==> src/rtl/rx_sync_pkg.sv <==
// Shared lane state encoding and default comma byte
// for the two-lane serial byte aligner.
package rx_sync_pkg;

  typedef enum logic [1:0] {
    SEARCH  = 2'd0,
    LOCKING = 2'd1,
    ACTIVE  = 2'd2
  } lane_st_t;

  localparam logic [7:0] COM_DEF = 8'hBC;

endpackage

==> src/rtl/rx_sync_ctrl_if.sv <==
// Serial inputs and aligned byte outputs of rx_sync_ctrl.
// master: stimulus side; slave: aligner side.
interface rx_sync_ctrl_if;

  logic       enable;
  logic       D_0;
  logic       D_1;
  logic [7:0] data_out_0;
  logic [7:0] data_out_1;
  logic       valid_out_0;
  logic       valid_out_1;
  logic       active;

  modport master (
    output enable, D_0, D_1,
    input  data_out_0, data_out_1,
    input  valid_out_0, valid_out_1,
    input  active
  );

  modport slave (
    input  enable, D_0, D_1,
    output data_out_0, data_out_1,
    output valid_out_0, valid_out_1,
    output active
  );

endinterface

==> src/rtl/rx_lane_align.sv <==
// One lane: shift register, bit/comma counters, SEARCH/LOCKING/ACTIVE FSM.
// Ports: i_enable, i_d serial bit; o_data last byte, o_hit data boundary, o_active.
module rx_lane_align
  import rx_sync_pkg::*;
#(
  parameter int         LOCK_COUNT = 4,
  parameter logic [7:0] COM        = COM_DEF
) (
  input  logic       clk,
  input  logic       reset,
  input  logic       i_enable,
  input  logic       i_d,
  output logic [7:0] o_data,
  output logic       o_hit,
  output logic       o_active
);

  localparam int CW = $clog2(LOCK_COUNT + 1);
  localparam logic [CW-1:0] LC = CW'(LOCK_COUNT);

  // Only 7 history bits are stored; the byte is
  // completed by the bit arriving this cycle.
  logic [6:0]    r_sr;
  logic [7:0]    r_data;
  logic [2:0]    r_bit;
  logic [CW-1:0] r_com;
  lane_st_t      r_st;
  lane_st_t      w_nst;
  logic [7:0]    w_byte;
  logic          w_com;
  logic          w_bnd;
  logic [CW-1:0] w_com_inc;

  assign w_byte    = {r_sr, i_d};
  assign w_com     = (w_byte == COM);
  assign w_bnd     = (r_bit == 3'd7);
  assign w_com_inc = (r_com == LC) ? r_com
                                   : r_com + 1'b1;
  assign o_data    = r_data;

  always_ff @(posedge clk or negedge reset) begin
    if (!reset) r_st <= SEARCH;
    else        r_st <= w_nst;
  end

  always_comb begin
    w_nst = r_st;
    if (!i_enable) begin
      w_nst = SEARCH;
    end else begin
      unique case (r_st)
        SEARCH: begin
          if (w_com)
            w_nst = (LOCK_COUNT <= 1) ? ACTIVE
                                      : LOCKING;
        end
        LOCKING: begin
          if (w_bnd) begin
            if (!w_com)            w_nst = SEARCH;
            else if (w_com_inc == LC) w_nst = ACTIVE;
          end
        end
        ACTIVE:  w_nst = ACTIVE;
        default: w_nst = SEARCH;
      endcase
    end
  end

  always_comb begin
    o_active = (r_st == ACTIVE);
    o_hit    = i_enable && o_active
               && w_bnd && !w_com;
  end

  always_ff @(posedge clk or negedge reset) begin
    if (!reset) begin
      r_sr   <= '0;
      r_data <= '0;
      r_bit  <= '0;
      r_com  <= '0;
    end else begin
      r_sr <= w_byte[6:0];
      if (o_hit) r_data <= w_byte;
      if (!i_enable || r_st == SEARCH) begin
        // A comma found while searching defines
        // the byte boundary: phase restarts at 0.
        r_bit <= '0;
        r_com <= (i_enable && w_com) ? CW'(1) : '0;
      end else begin
        r_bit <= r_bit + 3'd1;
        if (r_st == LOCKING && w_bnd)
          r_com <= w_com ? w_com_inc : '0;
      end
    end
  end

endmodule

==> src/rtl/rx_sync_ctrl.sv <==
// Two-lane comma aligner: lanes lock independently, strobes gated by active.
// Ports: clk, reset (async, low), bus (slave: enable, D_n in; data/valid/active out).
module rx_sync_ctrl
  import rx_sync_pkg::*;
#(
  parameter int         LOCK_COUNT = 4,
  parameter logic [7:0] COM        = COM_DEF
) (
  input  logic           clk,
  input  logic           reset,
  rx_sync_ctrl_if.slave  bus
);

  logic       w_hit0;
  logic       w_hit1;
  logic       w_act0;
  logic       w_act1;
  logic [7:0] w_data0;
  logic [7:0] w_data1;
  logic       r_active;
  logic       r_v0;
  logic       r_v1;

  rx_lane_align #(
    .LOCK_COUNT (LOCK_COUNT),
    .COM        (COM)
  ) u_lane0 (
    .clk      (clk),
    .reset    (reset),
    .i_enable (bus.enable),
    .i_d      (bus.D_0),
    .o_data   (w_data0),
    .o_hit    (w_hit0),
    .o_active (w_act0)
  );

  rx_lane_align #(
    .LOCK_COUNT (LOCK_COUNT),
    .COM        (COM)
  ) u_lane1 (
    .clk      (clk),
    .reset    (reset),
    .i_enable (bus.enable),
    .i_d      (bus.D_1),
    .o_data   (w_data1),
    .o_hit    (w_hit1),
    .o_active (w_act1)
  );

  // Strobes use the pre-edge active, so bytes a
  // faster lane completes before active rises drop.
  always_ff @(posedge clk or negedge reset) begin
    if (!reset) begin
      r_active <= 1'b0;
      r_v0     <= 1'b0;
      r_v1     <= 1'b0;
    end else begin
      r_active <= bus.enable && w_act0 && w_act1;
      r_v0     <= bus.enable && w_hit0 && r_active;
      r_v1     <= bus.enable && w_hit1 && r_active;
    end
  end

  assign bus.data_out_0  = w_data0;
  assign bus.data_out_1  = w_data1;
  assign bus.valid_out_0 = r_v0;
  assign bus.valid_out_1 = r_v1;
  assign bus.active      = r_active;

endmodule

==> src/flat_wrapper.sv <==
// flat-port wrapper written by rule: the top's interface ports become plain ports
module rx_sync_ctrl_flat import rx_sync_pkg::*;
#(
  parameter int         LOCK_COUNT = 4,
  parameter logic [7:0] COM        = COM_DEF
)
  (clk, reset, bus_enable, bus_D_0, bus_D_1, bus_data_out_0, bus_data_out_1, bus_valid_out_0, bus_valid_out_1, bus_active);
  rx_sync_ctrl_if bus_i ();
  input  logic clk;
  input  logic reset;
  input wire logic [$bits(bus_i.enable)-1:0] bus_enable;
  input wire logic [$bits(bus_i.D_0)-1:0] bus_D_0;
  input wire logic [$bits(bus_i.D_1)-1:0] bus_D_1;
  output wire logic [$bits(bus_i.data_out_0)-1:0] bus_data_out_0;
  output wire logic [$bits(bus_i.data_out_1)-1:0] bus_data_out_1;
  output wire logic [$bits(bus_i.valid_out_0)-1:0] bus_valid_out_0;
  output wire logic [$bits(bus_i.valid_out_1)-1:0] bus_valid_out_1;
  output wire logic [$bits(bus_i.active)-1:0] bus_active;
  assign bus_i.enable = bus_enable;
  assign bus_i.D_0 = bus_D_0;
  assign bus_i.D_1 = bus_D_1;
  assign bus_data_out_0 = bus_i.data_out_0;
  assign bus_data_out_1 = bus_i.data_out_1;
  assign bus_valid_out_0 = bus_i.valid_out_0;
  assign bus_valid_out_1 = bus_i.valid_out_1;
  assign bus_active = bus_i.active;
  rx_sync_ctrl #(.LOCK_COUNT(LOCK_COUNT), .COM(COM)) u_core (.clk(clk), .reset(reset), .bus(bus_i));
endmodule
==> config.mk <==
export PLATFORM = ihp-sg13g2
export DESIGN_NAME = rx_sync_ctrl_flat
export DESIGN_NICKNAME = d
export VERILOG_FILES = /design/src/rtl/rx_sync_pkg.sv /design/src/rtl/rx_sync_ctrl_if.sv /design/src/rtl/rx_lane_align.sv /design/src/rtl/rx_sync_ctrl.sv /design/src/flat_wrapper.sv
export SDC_FILE = /design/constraint.sdc
export NUM_CORES = 1
export LEC_CHECK = 0
export BUFFER_PORTS_ARGS = -buffer_cell sg13g2_buf_4
export CORE_ASPECT_RATIO = 0.5
export CORE_MARGIN = 30
export CORE_UTILIZATION = 40
export DETAILED_ROUTE_END_ITERATION = 7
export GPL_TIMING_DRIVEN = 0
export HOLD_SLACK_MARGIN = 0.08
export MAX_ROUTING_LAYER = Metal4
export PLACE_DENSITY = 0.64
export SLEW_MARGIN = 40
export SYNTH_ARGS = -nofsm -noshare
export SYNTH_HDL_FRONTEND = slang
export SYNTH_SLANG_ARGS = --single-unit
==> constraint.sdc <==
create_clock -name clk -period 1.31 [get_ports clk]
set_clock_uncertainty 0.05 [all_clocks]
set_input_delay 0.262 -clock clk [delete_from_list [all_inputs] [get_ports clk]]
set_output_delay 0.262 -clock clk [all_outputs]
set_load 0.03 [all_outputs]
==> flow_metrics.tcl, run 1 <==
set metrics [dict create \
    cp-end-kind "register" \
    fin_cells 219 \
    synth_top_area_share_pct 65.5 \
    die_h_um 128 \
    ant_nets 0 \
    wl_per_cell_um 26.0 \
    cp_common_cell "buf_2" \
    status "finished clean" \
    area_growth_pct 17.4 \
    worst_hold_slack_ns 0.147 \
    viasPerCell 6.06 \
    rsz0062_at_grt "no" \
    timing.slew.headroom_pct 90.3 \
    io_buffers 22 \
    vdd_ir_drop_max_uv 4510 \
    fanout_violations 0 \
    cts.path.max_buffers 2 \
    taps 0 \
    fp.dieArea_sq_um 24900 \
    min_period_over_period_pct 94.3 \
    power_density_nw_per_um2 621 \
    clk_latency_ns 0.23 \
    hold_class "in -> reg" \
    setup_ws_ns 0.0747 \
    dp_slack_ns -0.138 \
    r2r-end "u_core.u_lane0.o_data[1]$_DFFE_PN0P_" \
    worstMarginPinSlew_ns 0.243 \
    cts_root_buf "buf_4" \
    reg2reg_from "u_core.u_lane0.r_st[1]$_DFFE_PN0P_" \
    netlist_instances 164 \
    holdPathEnd "u_core.u_lane0.r_st[0]$_DFFE_PN0P_" \
    reg2reg_depth 7 \
    yosysTopAreaCell "dfrbpq_1" \
    hold_depth 3 \
    dr.pass1.iters 4 \
    start_util_pct 42.3 \
    final-hold-violation-count 0 \
    layout_commonest_cell "dfrbpq_1" \
    setup_violations 0 \
    grtUsageTotal_pct 4.42 \
    antenna_cells 0 \
    first_iter_violations 82 \
    ys_seq_elements 49 \
    cts-htree-levels 3 \
    max_freq_ghz 0.810 \
    final_nets 219 \
    leakagePower_nw 297 \
    grt_start_max_net_pins 9 \
    seq_area_frac_synth_pct 65.5 \
    cts_tree "done" \
    crit_path_start "u_core.u_lane0.r_st[1]$_DFFE_PN0P_" \
    synth_cell_types 30 \
    grt_pass1_vias 1377 \
    path_max_fanout 8 \
    grt_overflow 0 \
    path_class "reg -> reg" \
    syn_area_sq_um 3670 \
    cp_slowest_cell "dfrbpq_1" \
    core_area_sq_um 8670 \
    drv_cap 0 \
    grt_antenna_before_repair 0 \
    reg2reg_slack_ns 0.07 \
    path_clk_slew_ns 0.05 \
    cp_cell_sequence "buf_2 -> buf_1 -> nand3b_1 -> or3_1 -> buf_8 -> buf_2 -> mux2_1" \
    arrival_ns 1.30 \
    synth.net_count 169 \
    grt_pass1_wl_um 8680 \
    numPlacedInstances 199 \
    rows 17 \
    slowest_delay_ns 0.18 \
    yosysWarnings 1 \
    via_count 1327 \
    final_cell_mix "49 x dfrbpq_1, 33 x buf_4, 17 x mux2_1" \
    critPathRequiredTime_ns 1.37 \
    drive_gt1_share_pct 18.3 \
    stdcell_area_sq_um 4300 \
    clock_sinks 49 \
    io_pins 24 \
    startpoint_type "register" \
    cts_buffers 9 \
    synth_area_leaders "dfrbpq_1 65%, mux2_1 8.4%, nor2_1 2.6%" \
    min-delay-start "bus_enable" \
    finalMaxSlewViolations 0 \
    dp_hpwl_um 4250 \
    place_area_sq_um 4080 \
    avgSynthCellArea_sq_um 22.3 \
    drcViolationCount 0 \
    place_congestion 0.590 \
    drt_wl_total_um 5680 \
    fp.dieW_um 195 \
    period_needed_ns 1.24 \
]
-- area by class of cell --
type                       count  area, sq um
clock inverter                 7         38.1
fill                         486         4360
buffer                         5         63.5
inverter                       5         27.2
clock buffer                   9          131
sequential                    49         2400
multi-input combinational    105         1170
timing repair buffer          39          470
-- worst max path at each step --
stage,end,slack [ns],cells after the start
global placement,u_core.u_lane0.o_data[0]$_DFFE_PN0P_,0.11,6
global route,u_core.u_lane0.o_data[1]$_DFFE_PN0P_,0.001,6
floorplan,u_core.u_lane0.o_data[0]$_DFFE_PN0P_,0.26,5
detailed placement,u_core.u_lane0.o_data[1]$_DFFE_PN0P_,-0.14,7
finish,u_core.u_lane0.o_data[1]$_DFFE_PN0P_,0.07,7
CTS,u_core.u_lane1.o_data[0]$_DFFE_PN0P_,0.04,6
-- routing by layer --
metal / global-route usage (%) / part of all wire, % / wire length (um) / vias up
Metal5: - / 0 / 0 / -
Metal4: 0 / 1.1 / 65 / 0
Metal3: 5.22 / 45 / 2530 / 16
Metal2: 7.78 / 54 / 3090 / 587
Metal1: - / - / - / 724
-- sequential cells by signal (all words and copies together), names as in the netlist --
signal and flops:
u_core.bus.active 1, u_core.bus.valid_out_0 1, u_core.bus.valid_out_1 1, u_core.u_lane0.o_data 8, u_core.u_lane0.r_bit 3, u_core.u_lane0.r_com 3, u_core.u_lane0.r_sr 7, u_core.u_lane0.r_st 2
u_core.u_lane1.o_data 8, u_core.u_lane1.r_bit 3, u_core.u_lane1.r_com 3, u_core.u_lane1.r_sr 7, u_core.u_lane1.r_st 2
-- logic make-up (layout without fill, tap and decap cells) --
| family | after synthesis | count (layout) | share of synthesized area, % |
|---|---|---|---|
| AO/OA/AOI/OAI | 19 | 19 | 4.90 |
| multiplexers | 17 | 17 | 8.42 |
| XOR/XNOR | 5 | 5 | 1.98 |
| AND/OR/NAND/NOR | 64 | 64 | 16.7 |
| flip-flops | 49 | 49 | 65.5 |
| buffers and inverters | 10 | 65 | 2.48 |
-- report_power, final --
part / total (mW) / switching (mW) / internal [mW]
registers: 2.03 / 0.00889 / 2.02
logic: 0.0457 / 0.0296 / 0.0160
clock network: 0.598 / 0.328 / 0.269
-- cells in the mapped netlist --
master,count
nand3b_1,3
nor3_1,2
o21ai_1,10
xnor2_1,2
nor2_1,13
or3_1,1
buf_1,1
nand2b_1,2
nor4_1,2
and2_1,5
or4_2,1
nand4_1,3
xor2_1,3
mux2_1,17
and4_1,1
and3_1,2
nand3_1,4
nor4_2,1
nor2b_1,8
buf_4,1
inv_1,5
a22oi_1,4
or2_1,3
buf_2,2
nor3_2,1
or4_1,2
a21oi_1,5
buf_8,1
nand2_1,10
dfrbpq_1,49
-- critical path: cells and delay by family (launching register included) --
family	cells	cell delay [ns]
and+or+nand+nor	2	0.30
muxes	1	0.16
DFF	1	0.18
buffers and inverters	4	0.43
-- timing repair --
| action | in CTS | in global routing |
|---|---|---|
| endpoints found under the hold margin | 2 | 0 |
| resized for setup | 2 | 1 |
| hold buffers | 2 | 0 |
| setup buffers | 1 | 1 |
| endpoints found under the setup margin | 15 | 9 |
| pin swaps | 1 | 2 |
-- metrics by stage --
stage / total power [mW] / util (%) / setup TNS (ns)
after floorplan: 2.06 / - / 0
after global placement: 2.09 / 46.0 / 0
after detailed placement: 2.10 / 47.1 / -1.56
after CTS: 2.69 / 49.5 / 0
after global routing: 2.75 / 49.7 / 0
final: 2.67 / 49.7 / 0
Power figures use the tool's default switching activity.
==> run 2: changes to the inputs <==
--- a/config.mk
+++ b/config.mk
@@ -13,8 +13,9 @@
 export GPL_TIMING_DRIVEN = 0
 export HOLD_SLACK_MARGIN = 0.08
 export MAX_ROUTING_LAYER = Metal4
-export PLACE_DENSITY = 0.64
+export PLACE_DENSITY = 0.66
 export SLEW_MARGIN = 40
 export SYNTH_ARGS = -nofsm -noshare
 export SYNTH_HDL_FRONTEND = slang
 export SYNTH_SLANG_ARGS = --single-unit
+export TNS_END_PERCENT = 100
==> constraint.sdc (replaced) <==
create_clock -name clk -period 1.1 [get_ports clk]
set_clock_uncertainty 0.05 [all_clocks]
set_input_delay 0.22 -clock clk [delete_from_list [all_inputs] [get_ports clk]]
set_output_delay 0.22 -clock clk [all_outputs]
set_load 0.03 [all_outputs]
==> run 2 against run 1 <==
Against the previous run: die area is the same; non-clock buffer count grew 12; critical path type unchanged; sequential power grew 19%.
==> flow_metrics.tcl, run 2 (same netlist as run 1, synthesis figures left out) <==
set metrics [dict create \
    startpoint_type "register" \
    worstMarginPinSlew_ns 0.228 \
    timing.slew.headroom_pct 90.9 \
    fanout_violations 0 \
    grtUsageTotal_pct 4.65 \
    stdcell_area_sq_um 4420 \
    reg2reg_from "u_core.u_lane1.r_sr[6]$_DFF_PN0_" \
    setup_violations 0 \
    max_freq_ghz 0.926 \
    cts.path.max_buffers 2 \
    antenna_cells 0 \
    wl_per_cell_um 25.6 \
    drive_gt1_share_pct 20.8 \
    arrival_ns 1.13 \
    area_growth_pct 20.5 \
    place_congestion 0.590 \
    status "finished clean" \
    hold_class "in -> reg" \
    io_pins 24 \
    power_density_nw_per_um2 723 \
    first_iter_violations 99 \
    drcViolationCount 0 \
    vdd_ir_drop_max_uv 5650 \
    drt_wl_total_um 5910 \
    rows 17 \
    path_class "reg -> reg" \
    grt_pass1_vias 1468 \
    layout_commonest_cell "dfrbpq_1" \
    grt_overflow 0 \
    cts_buffers 9 \
    place_area_sq_um 4080 \
    grt_antenna_before_repair 0 \
    dp_hpwl_um 4260 \
    cts-htree-levels 3 \
    final_nets 231 \
    reg2reg_slack_ns 0.02 \
    dr.pass1.iters 4 \
    r2r-end "u_core.u_lane1.r_com[0]$_DFFE_PN0P_" \
    cts_tree "done" \
    drv_cap 0 \
    period_needed_ns 1.08 \
    holdPathEnd "u_core.u_lane0.r_st[0]$_DFFE_PN0P_" \
    grt_start_max_net_pins 9 \
    start_util_pct 42.3 \
    fp.dieW_um 195 \
    cp-end-kind "register" \
    final_cell_mix "45 x dfrbpq_1, 32 x buf_4, 23 x buf_1" \
    clock_sinks 49 \
    viasPerCell 5.97 \
    taps 0 \
    min_period_over_period_pct 98.1 \
    leakagePower_nw 292 \
    rsz0062_at_grt "yes" \
    hold_depth 3 \
    clk_latency_ns 0.23 \
    die_h_um 128 \
    ant_nets 0 \
    power_mw 3.19 \
    via_count 1378 \
    path_clk_slew_ns 0.05 \
    critPathRequiredTime_ns 1.15 \
    min-delay-start "bus_enable" \
    grt_pass1_wl_um 9450 \
    core_area_sq_um 8670 \
    path_max_fanout 5 \
    reg2reg_depth 6 \
    io_buffers 22 \
    fp.dieArea_sq_um 24900 \
    finalMaxSlewViolations 0 \
    cts_root_buf "buf_4" \
    final-hold-violation-count 0 \
]
==> run 2: where the power goes <==
part / internal [mW] / total [mW] / switching, mW
Combinational: 0.0223 / 0.0599 / 0.0377
Sequential: 2.41 / 2.42 / 0.0101
Clock: 0.321 / 0.711 / 0.390
Total: 2.75 / 3.19 / 0.438
==> run 2: worst max-delay path by stage <==
stage	from	end	slack, ns
2_1_floorplan	u_core.u_lane0.r_sr[4]$_DFF_PN0_	u_core.u_lane0.o_data[0]$_DFFE_PN0P_	0.07
3_3_place_gp	u_core.u_lane0.r_sr[4]$_DFF_PN0_	u_core.u_lane0.o_data[0]$_DFFE_PN0P_	-0.07
3_5_place_dp	u_core.u_lane0.r_sr[4]$_DFF_PN0_	u_core.u_lane0.o_data[0]$_DFFE_PN0P_	-0.35
4_1_cts	u_core.u_lane1.r_sr[6]$_DFF_PN0_	u_core.u_lane1.o_data[1]$_DFFE_PN0P_	-0.01
5_1_grt	u_core.u_lane1.r_sr[6]$_DFF_PN0_	u_core.u_lane1.o_data[1]$_DFFE_PN0P_	-0.05
6_report	u_core.u_lane1.r_sr[6]$_DFF_PN0_	u_core.u_lane1.r_com[0]$_DFFE_PN0P_	0.02
==> run 2: layout make-up <==
cell class	count	area, sq um
Clock buffer	9	131
Fill cell	487	4250
Multi-Input combinational cell	105	1180
Timing Repair Buffer	53	610
Buffer	3	25.4
Sequential cell	49	2410
Clock inverter	7	38.1
Inverter	5	27.2
==> run 2: through the flow <==
stage / util [%] / std cells / hold WS, ns / setup WS (ns) / setup TNS, ns
after floorplan: - / 164 / 0.150 / 0.0703 / 0
after global placement: 46.0 / 186 / 0.156 / -0.0722 / -0.701
after detailed placement: 47.1 / 199 / 0.156 / -0.345 / -4.82
after CTS: 50.6 / 228 / 0.104 / -0.0124 / -0.0522
after global routing: 51.0 / 231 / 0.0902 / -0.0468 / -0.576
final: 51.0 / 231 / 0.114 / 0.0204 / 0
==> run 2: critical path, stage by stage (launching register included) <==
cell and delay [ns]:
dfrbpq_1 0.19, nand4_1 0.16, buf_2 0.12, nor4_2 0.08, buf_2 0.13, nand3_1 0.10, o21ai_1 0.12
==> run 2: what timing repair did <==
item	4_1_cts	5_1_grt
hold buffers	2	0
endpoints found under the hold margin	2	0
setup buffers	14	3
gates cloned	0	0
gates resized for setup	10	6
pin swaps	6	7
setup endpoints to repair	20	24
==> run 2: layer usage <==
metal	wire (um)	up-vias	track usage (%)
Metal3	2500	16	5.12
Metal4	65	0	0
Metal1	-	739	-
Metal5	0	-	-
Metal2	3340	623	8.67
